==> config.mk <==
export PLATFORM = asap7
export DESIGN_NAME = button_reader
export DESIGN_NICKNAME = d
export VERILOG_FILES = /design/src/rtl/button_reader.sv
export SDC_FILE = /design/constraint.sdc
export NUM_CORES = 1
export LEC_CHECK = 0
export BUFFER_PORTS_ARGS = -buffer_cell BUFx4_ASAP7_75t_R
export CELL_PAD_IN_SITES_DETAIL_PLACEMENT = 1
export CELL_PAD_IN_SITES_GLOBAL_PLACEMENT = 1
export CORE_ASPECT_RATIO = 1.1
export CORE_MARGIN = 1
export CORE_UTILIZATION = 54
export CORNER = BC
export DETAILED_ROUTE_END_ITERATION = 16
export PLACE_DENSITY = 0.84
export SLEW_MARGIN = 40
export SYNTH_ARGS = -nofsm -noshare
export SYNTH_HDL_FRONTEND = slang
export SYNTH_SLANG_ARGS = --single-unit
==> constraint.sdc <==
# times in ps, capacitances in fF
create_clock -name clk -period 481 [get_ports clk]
set_clock_uncertainty 20 [all_clocks]
set_input_delay 72.15 -clock clk [delete_from_list [all_inputs] [get_ports clk]]
set_output_delay 72.15 -clock clk [all_outputs]
set_load 0.5 [all_outputs]
==> src/rtl/button_reader.sv <==
// ---------------------------------------------------------------------------
// button_reader : synchronise, debounce and classify active-low push buttons
// Revision      : 1.0
// ---------------------------------------------------------------------------
`default_nettype none

module button_reader #(
   parameter int NUM_BTN         = 2,
   parameter int DEBOUNCE_CYCLES = 24000,
   parameter int LONG_CYCLES     = 12000000
) (
   input  logic               clk,
   input  logic               rst_n,
   input  logic [NUM_BTN-1:0] btn_n,
   output logic [NUM_BTN-1:0] btn_level,
   output logic [NUM_BTN-1:0] press_pulse,
   output logic [NUM_BTN-1:0] release_pulse,
   output logic [NUM_BTN-1:0] long_pulse,
   output logic               btn_any
);

   localparam int DEB_W  = $clog2(DEBOUNCE_CYCLES);
   localparam int HOLD_W = $clog2(LONG_CYCLES);

   localparam logic [DEB_W-1:0]  DEB_LAST  = DEB_W'(DEBOUNCE_CYCLES - 1);
   localparam logic [HOLD_W-1:0] HOLD_LAST = HOLD_W'(LONG_CYCLES - 1);
   // long_pulse is registered, so it is launched on the edge hold_cnt reaches its last value
   localparam logic [HOLD_W-1:0] HOLD_FIRE = HOLD_W'(LONG_CYCLES - 2);

   typedef enum logic [1:0] {
      ST_IDLE         = 2'd0,
      ST_PRESS_WAIT   = 2'd1,
      ST_HELD         = 2'd2,
      ST_RELEASE_WAIT = 2'd3
   } state_t;

   logic [NUM_BTN-1:0] sync_meta;
   logic [NUM_BTN-1:0] sync_out;
   logic [NUM_BTN-1:0] pressed;
   logic [NUM_BTN-1:0] press_ok;
   logic [NUM_BTN-1:0] release_ok;

   always_ff @(posedge clk) begin
      if (!rst_n) begin
         sync_meta <= '1;
         sync_out  <= '1;
      end else begin
         sync_meta <= btn_n;
         sync_out  <= sync_meta;
      end
   end

   assign pressed = ~sync_out;

   generate
      for (genvar i = 0; i < NUM_BTN; i++) begin : g_ch
         state_t              state;
         logic [DEB_W-1:0]    deb_cnt;
         logic [HOLD_W-1:0]   hold_cnt;
         logic                long_done;
         logic                level;
         logic                press_q;
         logic                release_q;
         logic                long_q;

         assign press_ok[i]   = (state == ST_PRESS_WAIT)   &&  pressed[i] && (deb_cnt == DEB_LAST);
         assign release_ok[i] = (state == ST_RELEASE_WAIT) && !pressed[i] && (deb_cnt == DEB_LAST);

         always_ff @(posedge clk) begin
            if (!rst_n) begin
               state     <= ST_IDLE;
               deb_cnt   <= '0;
               hold_cnt  <= '0;
               long_done <= 1'b0;
               level     <= 1'b0;
               press_q   <= 1'b0;
               release_q <= 1'b0;
               long_q    <= 1'b0;
            end else begin
               press_q   <= 1'b0;
               release_q <= 1'b0;
               long_q    <= 1'b0;

               // Hold timing runs through release bounces so a long press is not restarted
               if (state == ST_HELD || state == ST_RELEASE_WAIT) begin
                  if (hold_cnt != HOLD_LAST) begin
                     hold_cnt <= hold_cnt + 1'b1;
                  end
                  if (hold_cnt == HOLD_FIRE && !long_done) begin
                     long_q    <= 1'b1;
                     long_done <= 1'b1;
                  end
               end

               case (state)
                  ST_IDLE: begin
                     if (pressed[i]) begin
                        state   <= ST_PRESS_WAIT;
                        deb_cnt <= DEB_W'(1);
                     end else begin
                        deb_cnt <= '0;
                     end
                  end
                  ST_PRESS_WAIT: begin
                     if (!pressed[i]) begin
                        state   <= ST_IDLE;
                        deb_cnt <= '0;
                     end else if (press_ok[i]) begin
                        state    <= ST_HELD;
                        press_q  <= 1'b1;
                        level    <= 1'b1;
                        hold_cnt <= '0;
                        deb_cnt  <= '0;
                     end else begin
                        deb_cnt <= deb_cnt + 1'b1;
                     end
                  end
                  ST_HELD: begin
                     if (!pressed[i]) begin
                        state   <= ST_RELEASE_WAIT;
                        deb_cnt <= DEB_W'(1);
                     end
                  end
                  ST_RELEASE_WAIT: begin
                     if (pressed[i]) begin
                        state   <= ST_HELD;
                        deb_cnt <= '0;
                     end else if (release_ok[i]) begin
                        state     <= ST_IDLE;
                        release_q <= 1'b1;
                        level     <= 1'b0;
                        hold_cnt  <= '0;
                        long_done <= 1'b0;
                        deb_cnt   <= '0;
                     end else begin
                        deb_cnt <= deb_cnt + 1'b1;
                     end
                  end
                  default: begin
                     state   <= ST_IDLE;
                     deb_cnt <= '0;
                  end
               endcase
            end
         end

         assign btn_level[i]     = level;
         assign press_pulse[i]   = press_q;
         assign release_pulse[i] = release_q;
         assign long_pulse[i]    = long_q;
      end
   endgenerate

   // Built from next-state levels so btn_any changes on the same edge as btn_level
   always_ff @(posedge clk) begin
      if (!rst_n) begin
         btn_any <= 1'b0;
      end else begin
         btn_any <= |((btn_level | press_ok) & ~release_ok);
      end
   end

endmodule

`default_nettype wire

* After elaboration in Yosys (flattened, before gate mapping)
Index checks and enable logic that the tools add are counted.
** Word-level totals
- Logic and storage cells :: 157
- Output and inout port bits :: 9
- Bits of input ports :: 4
- Flip-flop bits (word level) :: 97
** Operators by class
- Equality and inequality tests :: 28
- Bitwise logic cells :: 7
- Add/sub/neg operators :: 4
- Reductions and logical operators :: 31
- Muxes and demuxes :: 68
** Operators with widths (count)
- 24-bit two-way mux :: 12
- 15-bit two-way mux :: 10
- 15-bit case mux with 4 select lines :: 2
- 24-bit case mux with 2 select lines :: 2
- 24-bit by 1-bit adder with 24-bit output, second input constant :: 2
- 24-bit equality test, second input constant :: 2
- 24-bit != test, second input constant :: 2
- 15-bit by 1-bit adder with 15-bit output, second input constant :: 2
- 15-bit equality test, second input constant :: 2
- 1-bit two-way mux :: 26
- 2-bit two-way mux :: 12
- 2-bit != test, second input constant :: 12
- 2-bit case mux with 4 select lines :: 2
- 3-bit != test, second input constant :: 4
- 1-bit logical AND :: 10
- 5-bit AND reduction :: 2
- 2-bit equality test, second input constant :: 4
- 4-bit AND reduction :: 2
- 3-bit AND reduction :: 2
- 3-bit OR reduction :: 2
- 2-bit by 1-bit equality test with 1-bit output, second input constant :: 2
- 1-bit logical NOT :: 4
- 2-bit logical NOT :: 2
- 2-bit NOT :: 2
- 8 further kinds :: 14

* Longest topological paths before layout
Gate-level depths: netlist of run 1.
- Depth in word-level cells :: 7
- Mapped depth :: 9
- Gate-level depth less buffers :: 5

* Worst setup path before layout of run 1
OpenSTA, ideal clock, no wires.
- Path kind :: flip-flop to flip-flop
- Start point :: reg g_ch[0].hold_cnt[2]
- End point :: reg g_ch[0].hold_cnt[21]
- Setup time :: 15.2 ps
- Path buffers :: 2
- Setup slack :: 225.3 ps
- Cell stages (with the launch flop) :: 8
- Arrival time :: 220.4 ps
- Clock period less this slack :: 255.7 ps
- Data required time :: 445.8 ps
- Cell sequence :: DFFHQNx1 > OR5x1 > BUFx2 > OR4x1 > BUFx2 > OR4x1 > OAI21x1 > OA211x2
** On the way
- Longest elaborated chain between the ends :: 6
- Elaborated cells on any way between the ends :: 9
- Those cells by class :: add/sub: 1; eq/ne: 1; mux: 7
** RTL lines
- from (decl) :: line 59 : logic [HOLD_W-1:0] hold_cnt;
- from (signal assigned) :: line 87 : hold_cnt <= hold_cnt + 1'b1;
- 24-bit by 1-bit adder with 24-bit output or 24-bit != test (tied branches) :: line 87, 86
- 24-bit two-way mux (*) :: line 86 : if (hold_cnt != HOLD_LAST) begin
- 24-bit two-way mux (*) :: line 85 : if (state == ST_HELD || state == ST_RELEASE_WAIT) begin
- 24-bit two-way mux (on tied branches) :: line 128, 108
- 24-bit two-way mux (on tied branches) :: line 125, 105
- 24-bit case mux with 2 select lines (*) :: line 95 : case (state)
Mark *: on every way between the ends. The rest lies on a longest branch, timed or not.
A chain may end at the register's enable or synchronous reset.

* Final worst setup path of run 1
- Start point :: reg g_ch[1].state[1]
- End point :: reg g_ch[1].hold_cnt[20]
** On the way
- Longest elaborated chain between the ends :: 6
- Elaborated cells on any way between the ends :: 14
- Those cells by class :: eq/ne: 3; mux: 6; reduce/logical: 5
** RTL lines
- from (decl) :: line 57 : state_t state;
- from (signal assigned) :: line 71 : state <= ST_IDLE;
- from (signal assigned) :: line 98 : state <= ST_PRESS_WAIT;
- from (signal assigned) :: line 106 : state <= ST_IDLE;
- 2-bit equality test, or another cell as far along :: line 85
- 1-bit logical OR, or another cell as far along :: line 85
- 24-bit two-way mux, or another cell as far along :: line 85
- 24-bit two-way mux (on tied branches) :: line 128, 108
- 24-bit two-way mux (on tied branches) :: line 125, 105
- 24-bit case mux with 2 select lines (*) :: line 95
- to (signal assigned) :: line 87
- to (decl) :: line 59
Marked as above.

==> results of run 1 <==
-- metrics by stage --
| stage | worst slack (ps) | hold WS, ps | instance area, sq um | power [W] |
|---|---|---|---|---|
| 5_1_grt | 182 | 9.43 | 74.7 | 0.000540 |
| 3_5_place_dp | 184 | 11.1 | 72.6 | 0.000327 |
| 2_1_floorplan | 225 | 10.4 | 72.0 | 0.000326 |
| 4_1_cts | 193 | 9.27 | 74.7 | 0.000532 |
| 6_report | 190 | 8.09 | 74.7 | 0.000528 |
| 3_3_place_gp | 187 | 11.0 | 72.6 | 0.000326 |
-- kinds of logic after synthesis --
group	count (synthesis)	synth area share, %
flip-flops	97	39.3
XOR/XNOR	14	3.12
AO/OA/AOI/OAI	80	15.1
AND/OR/NAND/NOR	260	34.5
buffers and inverters	98	8.00
-- registers in the layout, indices dropped and copies added, names as in the netlist --
signal / flops
btn_any: 1
sync_meta: 2
g_ch.release_q: 2
g_ch.long_done: 2
g_ch.long_q: 2
g_ch.hold_cnt: 48
g_ch.state: 4
g_ch.press_q: 2
g_ch.level: 2
sync_out: 2
g_ch.deb_cnt: 30
-- metal layers --
layer,share of wire (%),track usage (%),vias up
M3,52,17.1,143
M2,41,18.9,2620
M1,-,-,1918
M6,0,0,0
M4,4.5,1.57,22
M5,2.7,3.18,0
M7,0,0,-
-- worst max-delay path, cell delays in order, from the launching register on --
cell	delay (ps)
DFFHQNx1	75
OR4x1	45
OR5x1	51
OR4x1	44
XOR2x2	30
AND2x2	14
-- layout make-up --
type	instances	area share, %
flip-flops and latches	97	37.8
multi-input cells	354	50.8
inverters	58	3.39
clock inverters	2	0.234
repair buffers	12	1.64
well taps	88	3.43
clock buffers	14	2.69
-- path summary, 6_finish.rpt --
kind                                                     from                         endpoint  slack, ps  cells past startpoint
worst max register to register  g_ch[1].state[1]$_SDFFE_PN0P_  g_ch[1].hold_cnt[20]$_SDFF_PN0_        190                      5
worst min-delay path                  sync_meta[1]$_SDFF_PN1_           sync_out[1]$_SDFF_PN1_          8                      1
worst min register to register        sync_meta[1]$_SDFF_PN1_           sync_out[1]$_SDFF_PN1_          8                      1
worst max-delay path            g_ch[1].state[1]$_SDFFE_PN0P_  g_ch[1].hold_cnt[20]$_SDFF_PN0_        190                      5
-- where the power goes --
group	switching [W]	internal (W)	leakage [nW]	total (W)
Sequential	0.00000194	0.000302	15.9	0.000304
Combinational	0.00000658	0.00000319	26.2	0.00000980
Clock	0.000103	0.000111	1.86	0.000214
Total	0.000112	0.000416	44.0	0.000528
-- cell usage after synthesis, drive strengths merged --
master | count | share of area, %
XNOR2 | 6 | 1.3
XOR2 | 8 | 1.8
AND2 | 10 | 1.2
AO221 | 1 | 0.20
OA21 | 5 | 0.71
AND4 | 19 | 2.7
INV | 58 | 3.5
AOI211 | 2 | 0.49
AO31 | 8 | 2.6
OAI21 | 25 | 4.1
NAND3 | 2 | 0.45
OR2 | 26 | 3.2
AO32 | 1 | 0.16
OA31 | 6 | 1.8
OR4 | 33 | 4.7
AO22 | 1 | 0.18
OA211 | 20 | 3.2
AOI21 | 4 | 0.65
AND3 | 50 | 6.1
OR5 | 18 | 2.9
NAND2 | 33 | 4.0
DFFHQN | 97 | 39
BUF | 40 | 4.5
OR3 | 40 | 4.9
NOR3 | 6 | 1.3
AO21 | 6 | 0.73
AOI221 | 1 | 0.28
NOR2 | 16 | 1.9
AND5 | 7 | 1.1
==> impl_metrics.json, run 1 <==
{
  "rsz0062_at_grt": "no",
  "drt_wl_total_mm": 1.21,
  "yosys.cell_types.count": 31,
  "diodes": 0,
  "utilization_pct": 57.4,
  "final_common_cell": "DFFHQNx1",
  "drv_slew": 0,
  "fin_crit_sh_pct": 60.5,
  "placedCellCount": 609,
  "ys_seq_elements": 97,
  "via_per_inst": 7.52,
  "io_pins": 13,
  "critPathKind": "register to register",
  "grt_max_degree": 41,
  "final_nets": 536,
  "final_cell_mix": "DFFHQNx1 (97), INVx1 (58), AND3x1 (50), OR3x1 (40)",
  "die_x_um": 13.0,
  "yosysSeqAreaShare_pct": 39.3,
  "outcome": "completed",
  "ir_drop_v": 0.00474,
  "cts_buffers": 9,
  "area_growth_pct": 3.83,
  "wl_m4_um": 54,
  "max_cap_violations": 0,
  "fill_cells": 869,
  "final_layout_size_suffix_gt1_share_pct": 21.8,
  "wl_m3_um": 628,
  "ctsResizeCount": 0,
  "ant_nets": 0,
  "maxSlewHeadroom_pct": 68.5,
  "clockBufferDepth": 2,
  "finalWeightedCongestion": 0.507,
  "yosys_warnings": 1,
  "clkLatencyLatePin_ps": 50,
  "hold_viol_final": 0,
  "routedWlPerCell_um": 1.93,
  "worstPathArrival_ps": 313,
  "setup_tns_ps": 0,
  "max_freq_mhz": 3440,
  "grt.total_usage_pct": 8.39,
  "grt_pass1_vias": 4507,
  "worstSetupStartpointType": "register",
  "cts_tree": "built",
  "grt-ovfl-total": 0,
  "wl_m2_um": 492,
  "required_ps": 503,
  "start_util_pct": 55.3,
  "endpoint_kind": "register",
  "dp_hpwl_um": 871,
  "worst-path-max-fanout": 17,
  "rows": 44,
  "finalNonFillerCells": 625,
  "die_area_sq_um": 184,
  "firstDrtPassIters": 4,
  "p_per_area_nw_per_um2": 7060,
  "path_clk_slew_ps": 22,
  "syn_inst": 549,
  "p_leak_nw": 44.0,
  "grt_pass1_wl_mm": 2.02,
  "clock-sinks": 97,
  "setup_viol": 0,
  "drtIter0Drc": 116,
  "worst_pin_slew_ps": 101,
  "syn_nets": 553,
  "ctsHoldBuffers": 0,
  "io_buffers": 12,
  "root_buffer": "BUFx4",
  "multi_input_area_sq_um": 37.9,
  "avgSynthCellArea_sq_um": 0.131,
  "regArea_sq_um": 28.3,
  "cts_setup_buffers": 0,
  "route.vias.total": 4703,
  "hp-class": "register to register",
  "die_h_um": 14.1,
  "core_area_sq_um": 130,
  "synthesis.area_sq_um": 72.0,
  "drc": 0,
  "min_period_ps": 291,
  "htree_levels": 3
}
Note: power is estimated with default switching activity, not from simulation.
==> inputs of run 2 (changes only) <==
--- a/config.mk
+++ b/config.mk
@@ -10,10 +10,10 @@
 export CELL_PAD_IN_SITES_GLOBAL_PLACEMENT = 1
 export CORE_ASPECT_RATIO = 1.1
 export CORE_MARGIN = 1
-export CORE_UTILIZATION = 54
+export CORE_UTILIZATION = 50
 export CORNER = BC
 export DETAILED_ROUTE_END_ITERATION = 16
-export PLACE_DENSITY = 0.84
+export PLACE_DENSITY = 0.79
 export SLEW_MARGIN = 40
 export SYNTH_ARGS = -nofsm -noshare
 export SYNTH_HDL_FRONTEND = slang
==> constraint.sdc (replaced) <==
# times in ps, capacitances in fF
create_clock -name clk -period 310 [get_ports clk]
set_clock_uncertainty 20 [all_clocks]
set_input_delay 46.5 -clock clk [delete_from_list [all_inputs] [get_ports clk]]
set_output_delay 46.5 -clock clk [all_outputs]
set_load 0.5 [all_outputs]
==> run 2 against run 1 <==
  * Register-to-register slack got worse by 140 ps
  * First-iteration DRC count fell by 10%
  * Via count decreased by 0.79%
  * Utilization shrank 4.2 points
  * Worst hold slack got worse by 1.6 ps
  * Routed wire length down 1.6%
  * Combinational power increased by 69%
  * Critical path depth is the same
  * Critical endpoint is now g_ch[1].hold_cnt[21]$_SDFF_PN0_
  * Largest cell class unchanged
==> impl_metrics.json, run 2 (synthesis results as in run 1) <==
{
  "hold_start": "btn_n[0]",
  "outcome": "completed",
  "drc": 0,
  "r2r_setup_slack_ps": 49,
  "cts_tree": "built",
  "combPwrFrac_pct": 2.1,
  "worst_pin_slew_ps": 74.8,
  "max_cap_violations": 0,
  "area_growth_pct": 4.62,
  "worstSetupStartpointType": "register",
  "cp_cell_sequence": "OR4x1, OR2x2, OR5x1, OA21x2, OA211x2",
  "max_freq_mhz": 3840,
  "grt_pass1_vias": 4585,
  "clockPowerShare_pct": 38.5,
  "cts_buffers": 9,
  "grt-ovfl-total": 0,
  "fill_cells": 942,
  "drt_wl_total_mm": 1.19,
  "rsz0062_at_grt": "no",
  "cpLargestDelayFamily": "simple AND/OR/NAND/NOR gates",
  "cpMaxStageDelayCell": "DFFHQNx1",
  "p_per_area_nw_per_um2": 10600,
  "min_period_ps": 261,
  "core_area_sq_um": 142,
  "final_nets": 545,
  "final_cell_mix": "DFFHQNx1 (97), INVx1 (58), AND3x1 (50), OR3x1 (40)",
  "reg2reg_depth": 5,
  "root_buffer": "BUFx4",
  "clkLatencyLatePin_ps": 50,
  "finalWeightedCongestion": 0.515,
  "critPathKind": "register to register",
  "routedWlPerCell_um": 1.87,
  "firstDrtPassIters": 3,
  "endpoint_kind": "register",
  "drtIter0Drc": 104,
  "fin_area_sq_um": 75.3,
  "largest_reg_flops": 48,
  "setup_tns_ps": 0,
  "ir_drop_v": 0.00332,
  "grt_max_degree": 36,
  "timing.critical_path.buf_inv": 0,
  "worstHoldPathCells": 3,
  "critPathMaxStageDelay_ps": 56,
  "die_area_sq_um": 196,
  "ant_nets": 0,
  "power_frac_seq_pct": 59.4,
  "sw_frac_of_total_pct": 22.1,
  "io_pins": 13,
  "largest_registers": "g_ch.hold_cnt (48), g_ch.deb_cnt (30), g_ch.state (4)",
  "path_clk_slew_ps": 21,
  "largest-register": "g_ch.hold_cnt",
  "die_x_um": 13.4,
  "diodes": 0,
  "clock-sinks": 97,
  "via_per_inst": 7.32,
  "p_int_w": 0.000619,
  "multi_input_area_sq_um": 37.9,
  "hp-class": "primary input to register",
  "io_buffers": 12,
  "setup_viol": 0,
  "start_util_pct": 50.9,
  "worstPathArrival_ps": 289,
  "clockBufferDepth": 2,
  "timing.rr.start": "g_ch[1].deb_cnt[0]$_SDFFE_PN0P_",
  "grt_pass1_wl_mm": 2.02,
  "reg2reg_to": "g_ch[1].hold_cnt[21]$_SDFF_PN0_",
  "ctsResizeCount": 0,
  "final_common_cell": "DFFHQNx1",
  "dpl_cell_area_sq_um": 73.1,
  "htree_levels": 3,
  "grt.total_usage_pct": 7.79,
  "hold_viol_final": 0,
  "drv_slew": 0,
  "die_h_um": 14.6,
  "regArea_sq_um": 28.3,
  "required_ps": 339,
  "route.vias.total": 4666,
  "final_layout_size_suffix_gt1_share_pct": 22.9,
  "p_leak_nw": 44.6,
  "fin_crit_sh_pct": 84.1,
  "maxSlewHeadroom_pct": 76.6,
  "worst-path-max-fanout": 21,
  "min_to": "sync_meta[0]$_SDFF_PN1_",
  "rows": 46,
  "dp_hpwl_um": 868,
  "power.switching_w": 0.000176
}
run 2: changes by cell type in the layout (fill, tap and decap cells not counted):
cell / previous run / this run
BUFx3: 0 / 5
BUFx12: 0 / 1
BUFx24: 2 / 1
INVx3: 1 / 2
BUFx2: 3 / 5
run 2: timing repair:
action                                 in CTS  in global routing
setup buffers                               0                  0
hold buffers                                4                  0
endpoints found under the hold margin       3                  0
run 2: layout make-up:
| class | count | share of cell area [%] |
|---|---|---|
| clock buffers | 12 | 2.21 |
| clock inverters | 3 | 0.329 |
| inverters | 58 | 3.37 |
| multi-input cells | 354 | 50.4 |
| flip-flops and latches | 97 | 37.6 |
| well taps | 92 | 3.56 |
| repair buffers | 21 | 2.59 |
run 2: tightest hold or removal path, delay by kind of cell:
family | cells | cell delay, ps
AND/OR/NAND/NOR | 1 | 15
buffers and inverters | 2 | 27
run 2: worst max-delay path by stage:
stage                                                from                              end  cells past startpoint  slack (ps)
after detailed placement  g_ch[1].deb_cnt[0]$_SDFFE_PN0P_  g_ch[1].hold_cnt[18]$_SDFF_PN0_                      5          46
after CTS                 g_ch[1].deb_cnt[0]$_SDFFE_PN0P_  g_ch[1].hold_cnt[18]$_SDFF_PN0_                      5          50
after global routing      g_ch[1].deb_cnt[0]$_SDFFE_PN0P_  g_ch[1].hold_cnt[21]$_SDFF_PN0_                      5          43
final                     g_ch[1].deb_cnt[0]$_SDFFE_PN0P_  g_ch[1].hold_cnt[21]$_SDFF_PN0_                      5          49
after floorplan            g_ch[0].hold_cnt[2]$_SDFF_PN0_  g_ch[0].hold_cnt[21]$_SDFF_PN0_                      7          54
after global placement    g_ch[1].deb_cnt[0]$_SDFFE_PN0P_  g_ch[1].hold_cnt[18]$_SDFF_PN0_                      5          49
run 2: power groups by stage:
stage	clock (W)	sequential [W]	combinational [W]
after floorplan	0	0.000489	0.0000171
after global placement	0	0.000491	0.0000155
after detailed placement	0	0.000492	0.0000157
after CTS	0.000311	0.000472	0.0000169
after global routing	0.000324	0.000472	0.0000176
final	0.000306	0.000472	0.0000166
run 2: stage by stage:
step | instances | setup WS [ps] | util (%) | hold slack [ps] | total power [W]
2_1_floorplan | 549 | 54.3 | - | 10.4 | 0.000506
3_3_place_gp | 618 | 48.8 | 51.7 | 11.1 | 0.000507
3_5_place_dp | 618 | 45.9 | 51.7 | 11.1 | 0.000507
4_1_cts | 637 | 50.1 | 53.2 | 4.55 | 0.000800
5_1_grt | 637 | 42.9 | 53.2 | 3.25 | 0.000814
6_report | 637 | 49.4 | 53.2 | 6.44 | 0.000795
run 2: metal layers:
| layer | global-route usage (%) | vias up | routed length [um] |
|---|---|---|---|
| M5 | 2.74 | 0 | 28 |
| M7 | 0 | - | 0 |
| M4 | 1.53 | 18 | 41 |
| M6 | 0 | 0 | 0 |
| M2 | 17.5 | 2598 | 509 |
| M1 | - | 1935 | - |
| M3 | 16.0 | 115 | 610 |
==> inputs of run 3 (changes only) <==
==> constraint.sdc (replaced) <==
# times in ps, capacitances in fF
create_clock -name clk -period 260 [get_ports clk]
set_clock_uncertainty 20 [all_clocks]
set_input_delay 39 -clock clk [delete_from_list [all_inputs] [get_ports clk]]
set_output_delay 39 -clock clk [all_outputs]
set_load 0.5 [all_outputs]
==> run 3 against run 2 <==
  * Routed wire length increased by 6.0%
  * Largest cell class unchanged
  * Flip-flop and latch count unchanged
  * Cell count increased by 5.2%
  * Critical path type unchanged
  * Fmax increased by 5.5%
  * Highest routed layer unchanged
  * Setup slack got worse by 36 ps
==> impl_metrics.json, run 3 (synthesis results as in run 1) <==
{
  "rsz0062_at_grt": "no",
  "min_to": "g_ch[1].state[0]$_SDFFE_PN0P_",
  "final_cell_mix": "DFFHQNx1 (97), INVx1 (58), AND3x1 (50), OR3x1 (40), BUFx3 (36)",
  "max_cap_violations": 0,
  "fin_crit_sh_pct": 95.0,
  "setup_tns_ps": 0,
  "grt_max_degree": 31,
  "ir_drop_v": 0.00319,
  "worstPathArrival_ps": 268,
  "required_ps": 281,
  "drv_slew": 0,
  "io_pins": 13,
  "core_area_sq_um": 142,
  "endpoint_kind": "register",
  "r2r_setup_slack_ps": 13,
  "clock-sinks": 97,
  "utilization_pct": 55.1,
  "wl_m2_um": 522,
  "fin_area_sq_um": 78.0,
  "ant_nets": 0,
  "worst_pin_slew_ps": 75.6,
  "min_period_ps": 247,
  "final_common_cell": "DFFHQNx1",
  "final_layout_size_suffix_gt1_share_pct": 27.3,
  "clockPowerShare_pct": 37.0,
  "p_per_area_nw_per_um2": 11900,
  "drtIter0Drc": 101,
  "power.switching_w": 0.000202,
  "reg2reg_depth": 5,
  "area_growth_pct": 8.39,
  "routedWlPerCell_um": 1.88,
  "setup_viol": 0,
  "firstDrtPassIters": 3,
  "grt_pass1_wl_mm": 2.14,
  "fill_cells": 978,
  "path_clk_slew_ps": 20,
  "power_frac_seq_pct": 60.4,
  "p_total_w": 0.000931,
  "diodes": 0,
  "clockBufferDepth": 2,
  "largest_reg_flops": 48,
  "hp-class": "primary input to register",
  "regArea_sq_um": 28.3,
  "worstSetupStartpointType": "register",
  "grt-ovfl-total": 0,
  "die_x_um": 13.4,
  "p_int_w": 0.000729,
  "die_h_um": 14.6,
  "start_util_pct": 50.9,
  "final_nets": 578,
  "rows": 46,
  "timing.rr.start": "g_ch[1].hold_cnt[2]$_SDFF_PN0_",
  "cts_buffers": 9,
  "outcome": "completed",
  "worstHoldPathCells": 3,
  "holdWs_ps": 3.92,
  "dp_hpwl_um": 942,
  "wl_m4_um": 43,
  "cts_tree": "built",
  "largest_registers": "g_ch.hold_cnt (48), g_ch.deb_cnt (30), g_ch.state (4)",
  "worst-path-max-fanout": 7,
  "finalWeightedCongestion": 0.515,
  "hold_viol_final": 0,
  "htree_levels": 3,
  "drc": 0,
  "grt_pass1_vias": 4772,
  "reg2reg_to": "g_ch[1].hold_cnt[20]$_SDFF_PN0_",
  "maxSlewHeadroom_pct": 76.4,
  "via_per_inst": 7.23,
  "wl_m3_um": 668,
  "p_leak_nw": 48.7,
  "grt.total_usage_pct": 8.24,
  "largest-register": "g_ch.hold_cnt",
  "clkLatencyLatePin_ps": 49,
  "multi_input_area_sq_um": 37.9,
  "dpl_cell_area_sq_um": 75.8,
  "ctsResizeCount": 0,
  "combPwrFrac_pct": 2.6,
  "sw_frac_of_total_pct": 21.6,
  "root_buffer": "BUFx4",
  "drt_wl_total_mm": 1.26,
  "hold_start": "rst_n",
  "critPathKind": "register to register",
  "die_area_sq_um": 196,
  "io_buffers": 12,
  "max_freq_mhz": 4050,
  "route.vias.total": 4841
}
-- run 3: cell types whose count changed in the layout (fill, tap and decap cells not counted), sizes merged --
| cell | delta |
|---|---|
| INV | -2 |
| BUF | +35 |
-- run 3: worst max-delay path by stage --
| stage | to | slack (ps) | cells past startpoint | startpoint |
|---|---|---|---|---|
| final | g_ch[1].hold_cnt[20]$_SDFF_PN0_ | 13 | 5 | g_ch[1].hold_cnt[2]$_SDFF_PN0_ |
| after global routing | g_ch[1].hold_cnt[20]$_SDFF_PN0_ | 7 | 5 | g_ch[1].hold_cnt[2]$_SDFF_PN0_ |
| after CTS | g_ch[1].hold_cnt[20]$_SDFF_PN0_ | 14 | 5 | g_ch[1].hold_cnt[2]$_SDFF_PN0_ |
| after detailed placement | g_ch[1].hold_cnt[20]$_SDFF_PN0_ | 13 | 5 | g_ch[1].hold_cnt[2]$_SDFF_PN0_ |
| after global placement | g_ch[1].hold_cnt[20]$_SDFF_PN0_ | 18 | 5 | g_ch[1].hold_cnt[2]$_SDFF_PN0_ |
| after floorplan | g_ch[0].hold_cnt[21]$_SDFF_PN0_ | 4 | 7 | g_ch[0].hold_cnt[2]$_SDFF_PN0_ |
-- run 3: power groups by stage --
stage | registers, W | clock network, W | logic [W]
5_1_grt | 0.000562 | 0.000365 | 0.0000254
4_1_cts | 0.000563 | 0.000350 | 0.0000243
6_report | 0.000562 | 0.000345 | 0.0000241
3_5_place_dp | 0.000585 | 0 | 0.0000223
2_1_floorplan | 0.000583 | 0 | 0.0000204
3_3_place_gp | 0.000585 | 0 | 0.0000219
-- run 3: worst max-delay path: stages (launching register included) --
cell	delay, ps
DFFHQNx1	46
OR4x1	35
OR5x1	49
OR4x1	44
XOR2x2	30
AND2x2	14
-- run 3: repair_timing --
item                      4_1_cts  5_1_grt
hold endpoints to repair        4        0
hold buffers                    6        0
setup buffers                   0        0
-- run 3: per-stage QoR --
step           setup WS, ps  std cells
6_report               13.1        670
5_1_grt                6.60        670
4_1_cts                13.9        670
3_5_place_dp           12.6        649
3_3_place_gp           17.7        649
2_1_floorplan          4.33        549
-- run 3: layout make-up --
cell class	instances	share of cell area, %
multi-input cells	354	48.6
flip-flops and latches	97	36.3
repair buffers	54	6.17
well taps	92	3.44
inverters	58	3.25
clock buffers	14	2.17
clock inverters	1	0.0934
-- run 3: per-layer routing --
layer | share of wire [%] | track usage (%)
M4 | 3.4 | 1.55
M7 | 0 | 0
M2 | 41 | 18.2
M6 | 0 | 0
M5 | 2.0 | 2.43
M3 | 53 | 17.7
